This design was run with a modified .lib file in place of the original IHP SG13G2 PDK's. Gate delays, capacitances and power were changed (see the excerpt below), so these are not the results of the original IHP SG13G2. The PDK's .lef, .gds and wire RC files are unchanged.

===== src/rtl/mem_access_stage.sv =====
// -----------------------------------------------------------------------------
// mem_access_stage
//   MEM stage of the five-stage MIPS pipeline. Uses the ALU result as a byte
//   address, drives a single-port data memory through a req/ack handshake,
//   steers byte/half/word lanes and sign- or zero-extends loads. mem_stall
//   freezes the pipeline while an access is outstanding.
//
//   FSM: IDLE -> BUSY -> DONE -> IDLE. DONE is a one-cycle "release" state in
//   which the pipeline advances. Because DONE always returns to IDLE, the
//   instruction that just finished is never issued a second time.
//
// Optional feature (macro MEM_ALIGN_CHECK_EN):
//   defined   - misaligned half/word accesses raise mem_misalign for one cycle
//               and issue no memory request.
//   undefined - mem_misalign is absent; irrelevant low address bits are dropped.
//
// Ports:
//   clk, rst            clock (rising edge), asynchronous active-high reset
//   EXE_MEM_Result      byte address from the ALU
//   EXE_MEM_StoreData   store data (rt)
//   MemReadIn/WriteIn   load/store in MEM (both high = store)
//   MemSize             00 byte, 01 half, 1x word
//   MemSignExt          1 = sign-extend byte/half loads
//   dmem_*              data-memory handshake; all request fields registered
//   MEM_Result          registered, extended load data
//   mem_misalign        misaligned-access flag (MEM_ALIGN_CHECK_EN only)
//   mem_stall           1 = hold PC, IF/ID, ID/EX, EX/MEM and MEM/WB
// -----------------------------------------------------------------------------
module mem_access_stage #(
  parameter int ADDR_W = 32
) (
  input  logic              clk,
  input  logic              rst,
  input  logic [ADDR_W-1:0] EXE_MEM_Result,
  input  logic [31:0]       EXE_MEM_StoreData,
  input  logic              MemReadIn,
  input  logic              MemWriteIn,
  input  logic [1:0]        MemSize,
  input  logic              MemSignExt,
  output logic              dmem_req,
  output logic              dmem_we,
  output logic [ADDR_W-1:0] dmem_addr,
  output logic [31:0]       dmem_wdata,
  output logic [3:0]        dmem_be,
  input  logic [31:0]       dmem_rdata,
  input  logic              dmem_ack,
  output logic [31:0]       MEM_Result,
`ifdef MEM_ALIGN_CHECK_EN
  output logic              mem_misalign,
`endif
  output logic              mem_stall
);

  localparam logic [1:0] ST_IDLE = 2'd0;
  localparam logic [1:0] ST_BUSY = 2'd1;
  localparam logic [1:0] ST_DONE = 2'd2;

  logic [1:0]        r_state;
  logic              r_req;
  logic              r_we;
  logic [ADDR_W-1:0] r_addr;
  logic [31:0]       r_wdata;
  logic [3:0]        r_be;
  logic [31:0]       r_result;
  // Load shape is kept for the ack cycle, when EX/MEM may no longer be valid.
  logic              r_is_load;
  logic [1:0]        r_size;
  logic              r_sext;
  logic [1:0]        r_lane;

  logic              w_access;
  logic              w_is_load;
  logic [1:0]        w_a;
  logic [31:0]       w_wdata;
  logic [3:0]        w_be;

  assign w_access  = MemReadIn | MemWriteIn;
  // Read and write both high is treated as a store.
  assign w_is_load = MemReadIn & ~MemWriteIn;
  assign w_a       = EXE_MEM_Result[1:0];

  // Store lane steering: replicate the datum across the word and let the byte
  // enables pick the lanes.
  // NOTE: every signal written in an always_comb gets a default first, so no
  // path can leave it unassigned and infer a latch.
  always_comb begin
    w_wdata = EXE_MEM_StoreData;
    w_be    = 4'b1111;
    case (MemSize)
      2'b00: begin
        w_wdata = {4{EXE_MEM_StoreData[7:0]}};
        w_be    = 4'b0001 << w_a;
      end
      2'b01: begin
        w_wdata = {2{EXE_MEM_StoreData[15:0]}};
        w_be    = w_a[1] ? 4'b1100 : 4'b0011;
      end
      default: ;
    endcase
  end

`ifdef MEM_ALIGN_CHECK_EN
  logic w_misalign;
  logic r_misalign;

  always_comb begin
    w_misalign = 1'b0;
    case (MemSize)
      2'b00:   w_misalign = 1'b0;
      2'b01:   w_misalign = w_a[0];
      default: w_misalign = (w_a != 2'b00);
    endcase
  end

  assign mem_misalign = r_misalign;
`endif

  // Load lane selection and extension from the registered access shape.
  function automatic logic [31:0] f_load_extend(
    input logic [31:0] rdata,
    input logic [1:0]  size,
    input logic        sext,
    input logic [1:0]  lane
  );
    logic [7:0]  b;
    logic [15:0] h;
    case (lane)
      2'd0:    b = rdata[7:0];
      2'd1:    b = rdata[15:8];
      2'd2:    b = rdata[23:16];
      default: b = rdata[31:24];
    endcase
    h = lane[1] ? rdata[31:16] : rdata[15:0];
    case (size)
      2'b00:   f_load_extend = {{24{sext & b[7]}}, b};
      2'b01:   f_load_extend = {{16{sext & h[15]}}, h};
      default: f_load_extend = rdata;
    endcase
  endfunction

  // NOTE: state registers use non-blocking assignments so every flop samples
  // the pre-edge value of every other flop, independent of statement order.
  always_ff @(posedge clk or posedge rst) begin
    if (rst) begin
      r_state   <= ST_IDLE;
      r_req     <= 1'b0;
      r_we      <= 1'b0;
      r_addr    <= '0;
      r_wdata   <= '0;
      r_be      <= '0;
      r_result  <= '0;
      r_is_load <= 1'b0;
      r_size    <= '0;
      r_sext    <= 1'b0;
      r_lane    <= '0;
`ifdef MEM_ALIGN_CHECK_EN
      r_misalign <= 1'b0;
`endif
    end else begin
      case (r_state)
        ST_IDLE: begin
          if (w_access) begin
`ifdef MEM_ALIGN_CHECK_EN
            if (w_misalign) begin
              // Skip the memory entirely; a faulting load returns zero.
              r_misalign <= 1'b1;
              if (w_is_load) r_result <= '0;
              r_state <= ST_DONE;
            end else
`endif
            begin
              r_req     <= 1'b1;
              r_we      <= MemWriteIn;
              r_addr    <= {EXE_MEM_Result[ADDR_W-1:2], 2'b00};
              r_wdata   <= w_wdata;
              r_be      <= w_be;
              r_is_load <= w_is_load;
              r_size    <= MemSize;
              r_sext    <= MemSignExt;
              r_lane    <= w_a;
              r_state   <= ST_BUSY;
            end
          end
        end
        ST_BUSY: begin
          if (dmem_ack) begin
            r_req <= 1'b0;
            if (r_is_load) r_result <= f_load_extend(dmem_rdata, r_size, r_sext, r_lane);
            r_state <= ST_DONE;
          end
        end
        ST_DONE: begin
`ifdef MEM_ALIGN_CHECK_EN
          r_misalign <= 1'b0;
`endif
          r_state <= ST_IDLE;
        end
        default: r_state <= ST_IDLE;
      endcase
    end
  end

  // Stall is combinational in IDLE so the access is held from its first cycle.
  assign mem_stall  = ((r_state == ST_IDLE) & w_access) | (r_state == ST_BUSY);
  assign dmem_req   = r_req;
  assign dmem_we    = r_we;
  assign dmem_addr  = r_addr;
  assign dmem_wdata = r_wdata;
  assign dmem_be    = r_be;
  assign MEM_Result = r_result;

endmodule


===== config.mk =====
export PLATFORM = ihp-sg13g2
export DESIGN_NAME = mem_access_stage
export DESIGN_NICKNAME = d
export VERILOG_FILES = /design/src/rtl/mem_access_stage.sv
export SDC_FILE = /design/constraint.sdc
export NUM_CORES = 1
export LEC_CHECK = 0
export ABC_CLOCK_PERIOD_IN_PS = 3500
export BUFFER_PORTS_ARGS = -buffer_cell sg13g2_buf_2
export CORE_MARGIN = 20
export CORE_UTILIZATION = 55
export DETAILED_ROUTE_END_ITERATION = 6
export GPL_ROUTABILITY_DRIVEN = 0
export GPL_TIMING_DRIVEN = 0
export LIB_FILES = /design/modified/sg13g2_stdcell_typ_1p20V_25C.lib
export PLACE_DENSITY_LB_ADDON = 0.2
export SLEW_MARGIN = 20
export SYNTH_ARGS = -nofsm -noshare
export SYNTH_HDL_FRONTEND = slang
export SYNTH_SLANG_ARGS = --single-unit

===== constraint.sdc =====
create_clock -name clk -period 3.5 [get_ports clk]
set_input_delay 0.35 -clock clk [delete_from_list [all_inputs] [get_ports clk]]
set_output_delay 0.35 -clock clk [all_outputs]
set_load 0.02 [all_outputs]

===== ihp-sg13g2_excerpts/config.mk =====
# Excerpt of ihp-sg13g2/config.mk
# A value set with ?= is a default, which the design's own settings replace.
export DONT_USE_CELLS += \
sg13g2_lgcp_1 \
sg13g2_sighold \
sg13g2_slgcp_1 \
sg13g2_dfrbp_2
export MIN_ROUTING_LAYER    ?= Metal2
export MAX_ROUTING_LAYER    ?= Metal5

===== ihp-sg13g2_excerpts/tech.lef =====
# Excerpt of ihp-sg13g2/lef/sg13g2_tech.lef
LAYER Metal2
  TYPE ROUTING ;
  DIRECTION VERTICAL ;
  PITCH 0.48 ;
  WIDTH 0.20 ;
END Metal2
LAYER Metal3
  TYPE ROUTING ;
  DIRECTION HORIZONTAL ;
  PITCH 0.42 ;
  WIDTH 0.20 ;
END Metal3
LAYER Metal4
  TYPE ROUTING ;
  DIRECTION VERTICAL ;
  PITCH 0.48 ;
  WIDTH 0.20 ;
END Metal4
LAYER Metal5
  TYPE ROUTING ;
  DIRECTION HORIZONTAL ;
  PITCH 0.42 ;
  WIDTH 0.20 ;
END Metal5
# Excerpt of ihp-sg13g2/lef/sg13g2_stdcell.lef
SITE CoreSite
  CLASS CORE ;
  SIZE 0.48 BY 3.78 ;
END CoreSite

===== ihp-sg13g2_excerpts/setRC.tcl =====
# Excerpt of ihp-sg13g2/setRC.tcl
# Resistance in kohm and capacitance in pF, per um of wire. Final timing uses extracted values instead.
set_layer_rc -layer Metal2 -resistance 2.53519E-03 -capacitance 1.69121E-04
set_layer_rc -layer Metal3 -resistance 1.54329E-03 -capacitance 1.82832E-04
set_layer_rc -layer Metal4 -resistance 6.31424E-04 -capacitance 1.66454E-04
set_layer_rc -layer Metal5 -resistance 6.84051E-04 -capacitance 8.57431E-05
set_wire_rc -signal -resistance 2.07259E-03 -capacitance 1.73072E-04
set_wire_rc -clock -resistance 2.48603E-03 -capacitance 1.44812E-04

===== ihp-sg13g2_excerpts/modified/cells.lib =====
/* modified .lib: these are not the original PDK's values */
/* Excerpt of the modified library that the flow read. It holds, for a selection of cell families,
   the type with the most instances after synthesis of run 1. Some cells of the worst setup path
   after synthesis of run 1 are included. Some of that path's arcs have their delay table, with only
   the index points near the path's slews and loads. The other tables are samples, cut to their
   first index points. Other cells, attributes and tables are omitted. */
/* /design/modified/sg13g2_stdcell_typ_1p20V_25C.lib (modified) */
library (sg13g2_stdcell_typ_1p20V_25C) {
  delay_model : table_lookup;
  capacitive_load_unit (1,pf);
  leakage_power_unit : "1pW";
  time_unit : "1ns";
  voltage_unit : "1V";
  input_threshold_pct_fall : 50;
  input_threshold_pct_rise : 50;
  nom_voltage : 1.2;
  output_threshold_pct_fall : 50;
  output_threshold_pct_rise : 50;
  slew_lower_threshold_pct_fall : 20;
  slew_lower_threshold_pct_rise : 20;
  slew_upper_threshold_pct_fall : 80;
  slew_upper_threshold_pct_rise : 80;
  power_lut_template (POWER_7x7ds1) {
    variable_1 : input_transition_time;
    variable_2 : total_output_net_capacitance;
  }
  lu_table_template (TIMING_DELAY_7x7ds1) {
    variable_1 : input_net_transition;
    variable_2 : total_output_net_capacitance;
  }
  power_lut_template (passive_POWER_7x1ds1) {
    variable_1 : input_transition_time;
  }
  cell (sg13g2_a21oi_1) {
    area : 9.072;
    cell_leakage_power : 174.005;
    pin (Y) {
      direction : "output";
      function : "!((A1*A2)+B1)";
      timing () {
        related_pin : "A1";
        timing_sense : negative_unate;
        timing_type : combinational;
        cell_rise (TIMING_DELAY_7x7ds1) {
          index_1 ("0.0186, 0.0966");
          index_2 ("0.001, 0.0234, 0.039");
          values ( \
            "0.0445647, 0.169768, 0.255299", \
            "0.0690154, 0.200604, 0.286538" \
          );
        }
      }
      internal_power () {
        related_pin : "B1";
        rise_power (POWER_7x7ds1) {
          index_1 ("0.0186, 0.0966, 0.174");
          index_2 ("0.001, 0.0234");
          values ( \
            "0.00132287, 0.00158681", \
            "0.0012878, 0.00144001", \
            "0.00137864, 0.00139485" \
          );
        }
      }
    }
    pin (A1) {
      direction : "input";
      capacitance : 0.00244128;
    }
    pin (A2) {
      direction : "input";
      capacitance : 0.00247009;
    }
    pin (B1) {
      direction : "input";
      capacitance : 0.00233141;
    }
  }
  cell (sg13g2_and2_1) {
    area : 9.072;
    cell_leakage_power : 275.22;
    pin (X) {
      direction : "output";
      function : "(A*B)";
      timing () {
        related_pin : "A";
        timing_sense : positive_unate;
        timing_type : combinational;
        cell_rise (TIMING_DELAY_7x7ds1) {
          index_1 ("0.0186, 0.0966");
          index_2 ("0.001, 0.0234");
          values ( \
            "0.0437563, 0.0891541", \
            "0.0650016, 0.111042" \
          );
        }
      }
    }
    pin (A) {
      direction : "input";
      capacitance : 0.00284767;
    }
    pin (B) {
      direction : "input";
      capacitance : 0.00284045;
    }
  }
  cell (sg13g2_buf_1) {
    area : 7.2576;
    cell_leakage_power : 248.213;
    pin (X) {
      direction : "output";
      function : "A";
      timing () {
        related_pin : "A";
        timing_sense : positive_unate;
        timing_type : combinational;
        cell_fall (TIMING_DELAY_7x7ds1) {
          index_1 ("0.0186, 0.0966");
          index_2 ("0.001, 0.0234");
          values ( \
            "0.0358348, 0.0733659", \
            "0.0581273, 0.0966525" \
          );
        }
      }
    }
    pin (A) {
      direction : "input";
      capacitance : 0.00194652;
    }
  }
  cell (sg13g2_buf_2) {
    area : 9.072;
    pin (X) {
      direction : "output";
      function : "A";
      timing () {
        related_pin : "A";
        timing_sense : positive_unate;
        timing_type : combinational;
        cell_fall (TIMING_DELAY_7x7ds1) {
          index_1 ("0.0186, 0.0966, 0.174");
          index_2 ("0.001, 0.0468");
          values ( \
            "0.0415124, 0.0833462", \
            "0.0661835, 0.108901", \
            "0.0824038, 0.126417" \
          );
        }
      }
    }
    pin (A) {
      direction : "input";
      capacitance : 0.00225256;
    }
  }
  cell (sg13g2_dfrbpq_1) {
    area : 48.9888;
    cell_leakage_power : 786.195;
    pin (Q) {
      direction : "output";
      function : "IQ";
      timing () {
        related_pin : "CLK";
        timing_sense : non_unate;
        timing_type : rising_edge;
        cell_rise (TIMING_DELAY_7x7ds1) {
          index_1 ("0.0186, 0.0966, 0.174");
          index_2 ("0.001, 0.0234");
          values ( \
            "0.167254, 0.237065", \
            "0.207455, 0.277881", \
            "0.234921, 0.305218" \
          );
        }
      }
    }
    pin (CLK) {
      direction : "input";
      capacitance : 0.00213265;
      internal_power () {
        rise_power (passive_POWER_7x1ds1) {
          index_1 ("0.0186, 0.0966");
          values ( \
            "0.00938978, 0.00906142" \
          );
        }
      }
    }
    pin (D) {
      direction : "input";
      capacitance : 0.00109311;
    }
    pin (RESET_B) {
      direction : "input";
      capacitance : 0.00391673;
    }
    ff (IQ,IQN) {
      clear : "RESET_B'";
      clocked_on : "CLK";
      next_state : "D";
    }
  }
  cell (sg13g2_inv_1) {
    area : 5.4432;
    cell_leakage_power : 114.036;
    pin (Y) {
      direction : "output";
      function : "!(A)";
      timing () {
        related_pin : "A";
        timing_sense : negative_unate;
        timing_type : combinational;
        cell_rise (TIMING_DELAY_7x7ds1) {
          index_1 ("0.0186, 0.0966, 0.174");
          index_2 ("0.001, 0.0234");
          values ( \
            "0.0160405, 0.0662196", \
            "0.0310701, 0.0993556", \
            "0.0385783, 0.125603" \
          );
        }
      }
    }
    pin (A) {
      direction : "input";
      capacitance : 0.0028101;
    }
  }
  cell (sg13g2_mux2_1) {
    area : 18.144;
    cell_leakage_power : 288.217;
    pin (X) {
      direction : "output";
      function : "(!S*A0)+(S*A1)";
      timing () {
        related_pin : "A0";
        timing_sense : positive_unate;
        timing_type : combinational;
        cell_rise (TIMING_DELAY_7x7ds1) {
          index_1 ("0.0186, 0.0966");
          index_2 ("0.001, 0.0234");
          values ( \
            "0.0544337, 0.103091", \
            "0.0789026, 0.127789" \
          );
        }
      }
      internal_power () {
        related_pin : "S";
        rise_power (POWER_7x7ds1) {
          index_1 ("0.0186, 0.0966");
          index_2 ("0.001, 0.0234, 0.039");
          values ( \
            "0.00753372, 0.00784962, 0.00787244", \
            "0.00745791, 0.00775779, 0.00780626" \
          );
        }
      }
    }
    pin (A0) {
      direction : "input";
      capacitance : 0.00280836;
    }
    pin (A1) {
      direction : "input";
      capacitance : 0.00291346;
    }
    pin (S) {
      direction : "input";
      capacitance : 0.00510081;
    }
  }
  cell (sg13g2_nand2_1) {
    area : 7.2576;
    cell_leakage_power : 183.615;
    pin (Y) {
      direction : "output";
      function : "!(A*B)";
      timing () {
        related_pin : "A";
        timing_sense : negative_unate;
        timing_type : combinational;
        cell_rise (TIMING_DELAY_7x7ds1) {
          index_1 ("0.0186, 0.0966, 0.174");
          index_2 ("0.001, 0.0234, 0.039");
          values ( \
            "0.0170385, 0.0651452, 0.097572", \
            "0.0327792, 0.0971347, 0.130718", \
            "0.0406345, 0.122481, 0.160076" \
          );
        }
      }
    }
    pin (A) {
      direction : "input";
      capacitance : 0.00251076;
    }
    pin (B) {
      direction : "input";
      capacitance : 0.00259096;
    }
  }
  cell (sg13g2_nor2_1) {
    area : 7.2576;
    pin (Y) {
      direction : "output";
      function : "!(A+B)";
      timing () {
        related_pin : "A";
        timing_sense : negative_unate;
        timing_type : combinational;
        cell_rise (TIMING_DELAY_7x7ds1) {
          index_1 ("0.0186, 0.0966");
          index_2 ("0.001, 0.0234, 0.039");
          values ( \
            "0.0276856, 0.114125, 0.173379", \
            "0.043303, 0.134666, 0.19412" \
          );
        }
      }
    }
    pin (A) {
      direction : "input";
      capacitance : 0.0026758;
    }
    pin (B) {
      direction : "input";
      capacitance : 0.00256877;
    }
  }
  cell (sg13g2_nor2b_1) {
    area : 9.072;
    cell_leakage_power : 164.125;
    pin (Y) {
      direction : "output";
      function : "!(A+!B_N)";
      timing () {
        related_pin : "A";
        timing_sense : negative_unate;
        timing_type : combinational;
        cell_fall (TIMING_DELAY_7x7ds1) {
          index_1 ("0.0186, 0.0966, 0.174");
          index_2 ("0.001, 0.0234, 0.039");
          values ( \
            "0.0144308, 0.0486502, 0.0714193", \
            "0.0284323, 0.0790601, 0.103807", \
            "0.0359577, 0.101739, 0.130794" \
          );
        }
      }
    }
    pin (A) {
      direction : "input";
      capacitance : 0.00257266;
    }
    pin (B_N) {
      direction : "input";
      capacitance : 0.00199402;
    }
  }
  cell (sg13g2_o21ai_1) {
    area : 9.072;
    cell_leakage_power : 205.157;
    pin (Y) {
      direction : "output";
      function : "!((A1+A2)*B1)";
      timing () {
        related_pin : "A1";
        timing_sense : negative_unate;
        timing_type : combinational;
        cell_rise (TIMING_DELAY_7x7ds1) {
          index_1 ("0.0186, 0.0966, 0.174");
          index_2 ("0.001, 0.0234, 0.039");
          values ( \
            "0.0534732, 0.178902, 0.264787", \
            "0.0762786, 0.204826, 0.290938", \
            "0.0911072, 0.227012, 0.313439" \
          );
        }
      }
    }
    pin (A1) {
      direction : "input";
      capacitance : 0.0034727;
    }
    pin (A2) {
      direction : "input";
      capacitance : 0.00344082;
    }
    pin (B1) {
      direction : "input";
      capacitance : 0.00330592;
    }
  }
  cell (sg13g2_or2_1) {
    area : 9.072;
    cell_leakage_power : 151.661;
    pin (X) {
      direction : "output";
      function : "(A+B)";
      timing () {
        related_pin : "A";
        timing_sense : positive_unate;
        timing_type : combinational;
        cell_fall (TIMING_DELAY_7x7ds1) {
          index_1 ("0.0186, 0.0966");
          index_2 ("0.001, 0.0234");
          values ( \
            "0.0649098, 0.110163", \
            "0.0854616, 0.131291" \
          );
        }
      }
    }
    pin (A) {
      direction : "input";
      capacitance : 0.00199969;
    }
    pin (B) {
      direction : "input";
      capacitance : 0.00186067;
    }
  }
  cell (sg13g2_tielo) {
    area : 7.2576;
    cell_leakage_power : 70.5746;
    pin (L_LO) {
      direction : "output";
      function : "0";
    }
  }
}

Results with the modified .lib:
# Use of the excerpt's cells after synthesis of run 1
# synth_cells_by_type
lib_cell	count	total_area_um2
dfrbpq_1	108	5290.8
mux2_1	59	1070.5
a21oi_1	48	435.5
nor2b_1	39	353.8
inv_1	38	206.8
nand2_1	29	210.5
nor2_1	25	181.4
buf_1	21	152.4
o21ai_1	19	172.4
buf_2	14	127.0
and2_1	6	54.4
or2_1	1	9.1
tielo	1	7.3
other types (13)	80	1003.5
all cells	488	9275.4

# Worst setup path after synthesis of run 1, arc by arc
# Ideal clock, no wire load.
# synth_launch
path_kind	input to output
port_arrival_ns	0.3500
# synth_path_arcs
lib_cell	pins	edges	in_slew_ns	fanout	load_pF	arc_delay_ns
nor2_1	A->Y	fall->rise	0.0000	2	0.0046	0.0377
nor2b_1	A->Y	rise->fall	0.0358	1	0.0019	0.0191
buf_1	A->X	fall->fall	0.0136	3	0.0061	0.0429
buf_2	A->X	fall->fall	0.0197	10	0.0230	0.0620
buf_2	A->X	fall->fall	0.0324	10	0.0265	0.0693
or2_1	A->X	fall->fall	0.0360	1	0.0200	0.1080
# synth_path_end
arrival_time_ns	0.6889
t_required_ns	3.1500
setup_slack_ns	2.4611

Results with the modified .lib:
==> results.cfg, run 1 <==
[sta]
drv_fanout = 1
fin_tns_setup_ps = 0
finalSetupViolations = 0
fin_skew_ps = 4.366
maxClockFrequency_ghz = 0.7087
finalCriticalPeriod_ps = 1411
whs_ps = 273.1
slew_headroom = 0.9145
rsz0062_at_grt = false
period_share = 0.4032
drv_slew = 0
setup_ws_ps = 2089
hold_viol = 0
tightestPinTransition_ps = 214.3

[cells_and_area]
syn_to_final_growth_pct = 28.48
final_area_um2 = 11920
layout.nets = 865
layout-drive-gt1-share = 0.3263
finalNonFillerCells = 763
antenna_cells = 0
final_util = 0.7373

[floorplan]
start_util = 0.5738
dieArea_um2 = 28860
core-area_um2 = 16170
rows = 33
taps = 0
fp.dieW_um = 169.9
io_pins = 207
die-height_um = 169.9

[power]
power.density_nw_per_um2 = 368.4
power_mw = 4.391
ir_drop_v = 0.006126
leakage_nw = 522.1

[synthesis]
synth_seq_area_share = 0.5704
synth.avg_cell_area_um2 = 19.01
yosysWarnings = 1
netlist-cell-type-count = 26
syn-instance-count = 488
netlist_area_um2 = 9277
yosys_register_bits = 108

[status]
status = finished with violations
violations = fanout limit

[grt]
metal4_usage = 0.0009571
gr-max-usage-layer = Metal2
grtUsagemetal2 = 0.2748
metal3_usage = 0.1735
grt_pass1_vias = 4742
antenna_found_initial = 0
grt_pass1_wl_mm = 34.67
grtUsageTotal = 0.1093
grt_start_max_net_pins = 17
grt_overflow_total = 0

[worst_setup_path]
worst-path-buf-inv = 6
worst-path-max-fanout = 8
cp_slowest_cell = dfrbpq_1
crit_required_ps = 3150
crit_start = r_state[1]$_DFFE_PP0P_
r2r_start = r_lane[1]$_DFFE_PP0P_
path_cells = nor2_1 -> nor2b_1 -> buf_1 -> buf_2 -> buf_1 -> buf_2 -> buf_1 -> or2_1 -> buf_2
end_kind = output pin
startpoint_type = flip-flop
crit_family = buffers and inverters
r2r_slack_ps = 2370
crit_type = reg2out
worstPathArrival_ps = 1060
timing.rr.end = MEM_Result[8]$_DFFE_PP0P_
r2r_cells = 8
worstSetupPathDepth = 9
worst_path_largest_cell_delay_ps = 190

[placed_design]
dp_slack_ps = 2140
placedCellCount = 742
placed_area_um2 = 11490
place_hpwl_mm = 19.53
numPortBuffers = 204

[clocking]
h-tree-depth = 4
cts-resized-gates = 0
cts_tree = done
root_buffer = buf_4
cts_hold_buf = 0
clock-sinks = 108
worstSkewPairLatency_ps = 200
numCtsBuffers = 17
clk_pin_slew_worst_paths_ps = 20
postCtsSetupRepairBufs = 0
clockBufferDepth = 2

[drt]
drt_iter0_markers = 282
wl_per_cell_um = 30.85
route.detailed.drc = 0
vias = 4473
firstDrtPassIters = 4
viasPerCell = 5.862
routed_wl_mm = 23.54
drt.antenna.violating_nets = 0

[min_path]
min-delay-start = dmem_ack
hp-class = in2reg
whs_endpoint = r_state[1]$_DFFE_PP0P_
hold_depth = 2

[flow_run]
drv_cap = 0
[cell families after synthesis]
family | after synthesis | synth area share
flip-flops | 108 | 0.5704
buffers and inverters | 79 | 0.06534
multiplexers | 61 | 0.1236
AND/OR/NAND/NOR | 112 | 0.1004
other | 1 | 0.0007825
AO/OA/AOI/OAI | 127 | 0.1395
[power breakdown]
group          internal, mW  total (mW)  switching, mW
Combinational         0.608        1.62           1.01
Clock                 0.218       0.478          0.260
Sequential             2.10        2.29          0.189
Total                  2.93        4.39           1.46
[how the worst max path moves through the flow]
stage	end	slack, ps
4_1_cts	mem_stall	2070
2_1_floorplan	MEM_Result[0]$_DFFE_PP0P_	1780
5_1_grt	mem_stall	1950
3_3_place_gp	dmem_addr[9]$_DFFE_PP0P_	1260
3_5_place_dp	mem_stall	2140
6_report	mem_stall	2090
[cell usage in the layout, fill, tap and decap left out, drive strengths merged]
cell | synthesis | layout
mux2 | 59 | 59
nand3 | 5 | 5
nor2b | 41 | 41
inv | 39 | 39
nand2b | 5 | 5
mux4 | 2 | 2
and2 | 6 | 6
a221oi | 2 | 2
buf | 40 | 314
a21oi | 49 | 49
dfrbpq | 108 | 108
nand2 | 29 | 29
a22oi | 44 | 44
or2 | 1 | 1
o21ai | 19 | 19
tielo | 1 | 2
a21o | 13 | 13
nor2 | 25 | 25
[area by class of cell]
cell class,count,area [um^2]
multi-input cells,300,3373
inverters,39,214.1
fillers,733,4248
repair buffers,253,2206
tie cells,2,14.52
flip-flops and latches,108,5291
plain buffers,40,391.9
clock buffers,21,428.2
[synth_stat cells, drive strengths merged]
cell type,instances,area [um^2]
dfrbpq,108,5291
mux2,59,1070
a21oi,49,450.0
a22oi,44,477.3
nor2b,41,379.2
buf,40,391.9
inv,39,214.1
nand2,29,210.5
nor2,25,181.4
o21ai,19,172.4
a21o,13,165.1
and2,6,54.43
nand2b,5,50.80
nand3,5,45.36
a221oi,2,29.03
mux4,2,76.20
or2,1,9.072
tielo,1,7.258
[flip-flops by register name (all words and copies together) (netlist names)]
register and flops:
MEM_Result 32, dmem_wdata 32, dmem_addr 30, dmem_be 4, r_lane 2, r_size 2
r_state 2, dmem_req 1, dmem_we 1, r_is_load 1, r_sext 1
[layer usage]
| layer | wire, um | share of wire |
|---|---|---|
| Metal2 | 12340 | 0.52 |
| Metal3 | 10640 | 0.45 |
| Metal4 | 564 | 0.024 |
| Metal5 | 0 | 0 |
(Power assumes the default switching activity.)
==> run 2: changes to the inputs <==
- ABC_CLOCK_PERIOD_IN_PS: 3500 -> 1350
- CORE_UTILIZATION: 55 -> 51
- clock period: 3.5 -> 1.35 ns (I/O delays scaled with it)
Results with the modified .lib:
==> run 2 against run 1 <==
Against the previous run: the flow still finishes with violations (fanout limit); clock power increased to 2.6 times the previous value; worst setup slack got worse by 1800 ps; total power grew to 2.6 times the previous value; non-clock buffer count up 1; sequential share of layout area is essentially flat; cell count is 0.13% higher.
==> results.cfg, run 2 (synthesized netlist as in run 1, its figures left out) <==
[floorplan]
taps = 0
rows = 34
fp.dieW_um = 174.9
start_util = 0.5371
io_pins = 207
die-height_um = 174.9
dieArea_um2 = 30580
core-area_um2 = 17270

[drt]
route.detailed.drc = 0
firstDrtPassIters = 4
viasPerCell = 5.927
vias = 4528
wl_metal4_um = 747
wl_per_cell_um = 31.26
wl_metal3_mm = 10.53
drt.antenna.violating_nets = 0
drt_iter0_markers = 270
wl_metal2_mm = 12.60
routed_wl_mm = 23.88

[clocking]
numCtsBuffers = 17
cts_tree = done
root_buffer = buf_4
clk_pin_slew_worst_paths_ps = 20
clockBufferDepth = 2
postCtsSetupRepairBufs = 0
clock-sinks = 108
cts_hold_buf = 0
worstSkewPairLatency_ps = 200
h-tree-depth = 4
cts-resized-gates = 0

[worst_setup_path]
worst-path-max-fanout = 8
worst-path-buf-inv = 4
startpoint_type = flip-flop
worst_path_largest_cell_delay_ps = 230
worstPathArrival_ps = 1160
end_kind = flip-flop
path_cells = buf_4 -> buf_1 -> nor2b_2 -> buf_2 -> buf_1 -> a21o_1 -> a22oi_1 -> a22oi_1
crit_type = reg2reg
cp_slowest_cell = dfrbpq_1
crit_required_ps = 1420
crit_family = buffers and inverters

[status]
status = finished with violations
violations = fanout limit

[cells_and_area]
syn_to_final_growth_pct = 28.57
final_cell_mix = buf_2, dfrbpq_1, buf_1, mux2_1, a21oi_1
final_util = 0.6905
antenna_cells = 0
layout-drive-gt1-share = 0.3272
ff_latch_area_um2 = 5291
final_common_cell = buf_2
n_fill_cell = 827
layout.nets = 866
final_area_um2 = 11930
multi_input_area_um2 = 3373

[sta]
fin_skew_ps = 3.512
period_share = 0.8100
drv_slew = 0
rsz0062_at_grt = false
hold_viol = 0
drv_fanout = 1
finalCriticalPeriod_ps = 1094
slew_headroom = 0.9228
maxClockFrequency_ghz = 0.9145
fin_tns_setup_ps = 0
finalSetupViolations = 0
setup_ws_ps = 256.5
tightestPinTransition_ps = 193.5

[power]
power.density_nw_per_um2 = 950.1
leakage_nw = 602.0
ir_drop_v = 0.007991

[grt]
grtUsageTotal = 0.1034
grt_start_max_net_pins = 17
antenna_found_initial = 0
grt_pass1_wl_mm = 35.07
grt_pass1_vias = 4783
grt_overflow_total = 0

[flow_run]
drv_cap = 0

[min_path]
hp-class = in2reg

[placed_design]
placed_area_um2 = 11500
place_hpwl_mm = 19.89
dp_slack_ps = 269.0
numPortBuffers = 204
==> run 2: report_power, final <==
part,switching [mW],total [mW],internal [mW]
clock,0.671,1.24,0.566
combinational,2.61,4.19,1.58
sequential,0.462,5.91,5.45
==> run 2: final timing paths <==
path	start	end	slack, ps	cells past startpoint
worst min-delay path	dmem_ack	r_state[1]$_DFFE_PP0P_	60	2
max in group asynchronous	rst	dmem_wdata[25]$_DFFE_PP0P_	780	6
worst max-delay path	r_lane[1]$_DFFE_PP0P_	MEM_Result[11]$_DFFE_PP0P_	260	8
worst max register to register	r_lane[1]$_DFFE_PP0P_	MEM_Result[11]$_DFFE_PP0P_	260	8
worst min register to register	r_is_load$_DFFE_PP0P_	r_is_load$_DFFE_PP0P_	280	2
min in group asynchronous	rst	dmem_addr[17]$_DFFE_PP0P_	300	4
==> run 2: through the flow <==
| step | power (mW) | hold WS (ps) | std cells |
|---|---|---|---|
| after global routing | 11.96 | 39.92 | 764 |
| after detailed placement | 10.15 | 268.7 | 743 |
| after CTS | 11.41 | 48.63 | 764 |
| final | 11.33 | 63.63 | 764 |
| after floorplan | 8.447 | 207.2 | 489 |
| after global placement | 9.889 | 265.2 | 693 |
==> run 2: final cells by class <==
| type | count | share of cell area |
|---|---|---|
| sequential | 108 | 0.4436 |
| multi-input combinational | 300 | 0.2828 |
| buffer | 40 | 0.03286 |
| timing repair buffer | 254 | 0.1856 |
| inverter | 39 | 0.01810 |
| clock buffer | 21 | 0.03590 |
| tie | 2 | 0.001217 |
==> run 2: routing by layer <==
| metal | track usage | part of all wire |
|---|---|---|
| Metal2 | 0.2651 | 0.53 |
| Metal3 | 0.1606 | 0.44 |
| Metal4 | 0 | 0.031 |
| Metal5 | 0 | 0 |
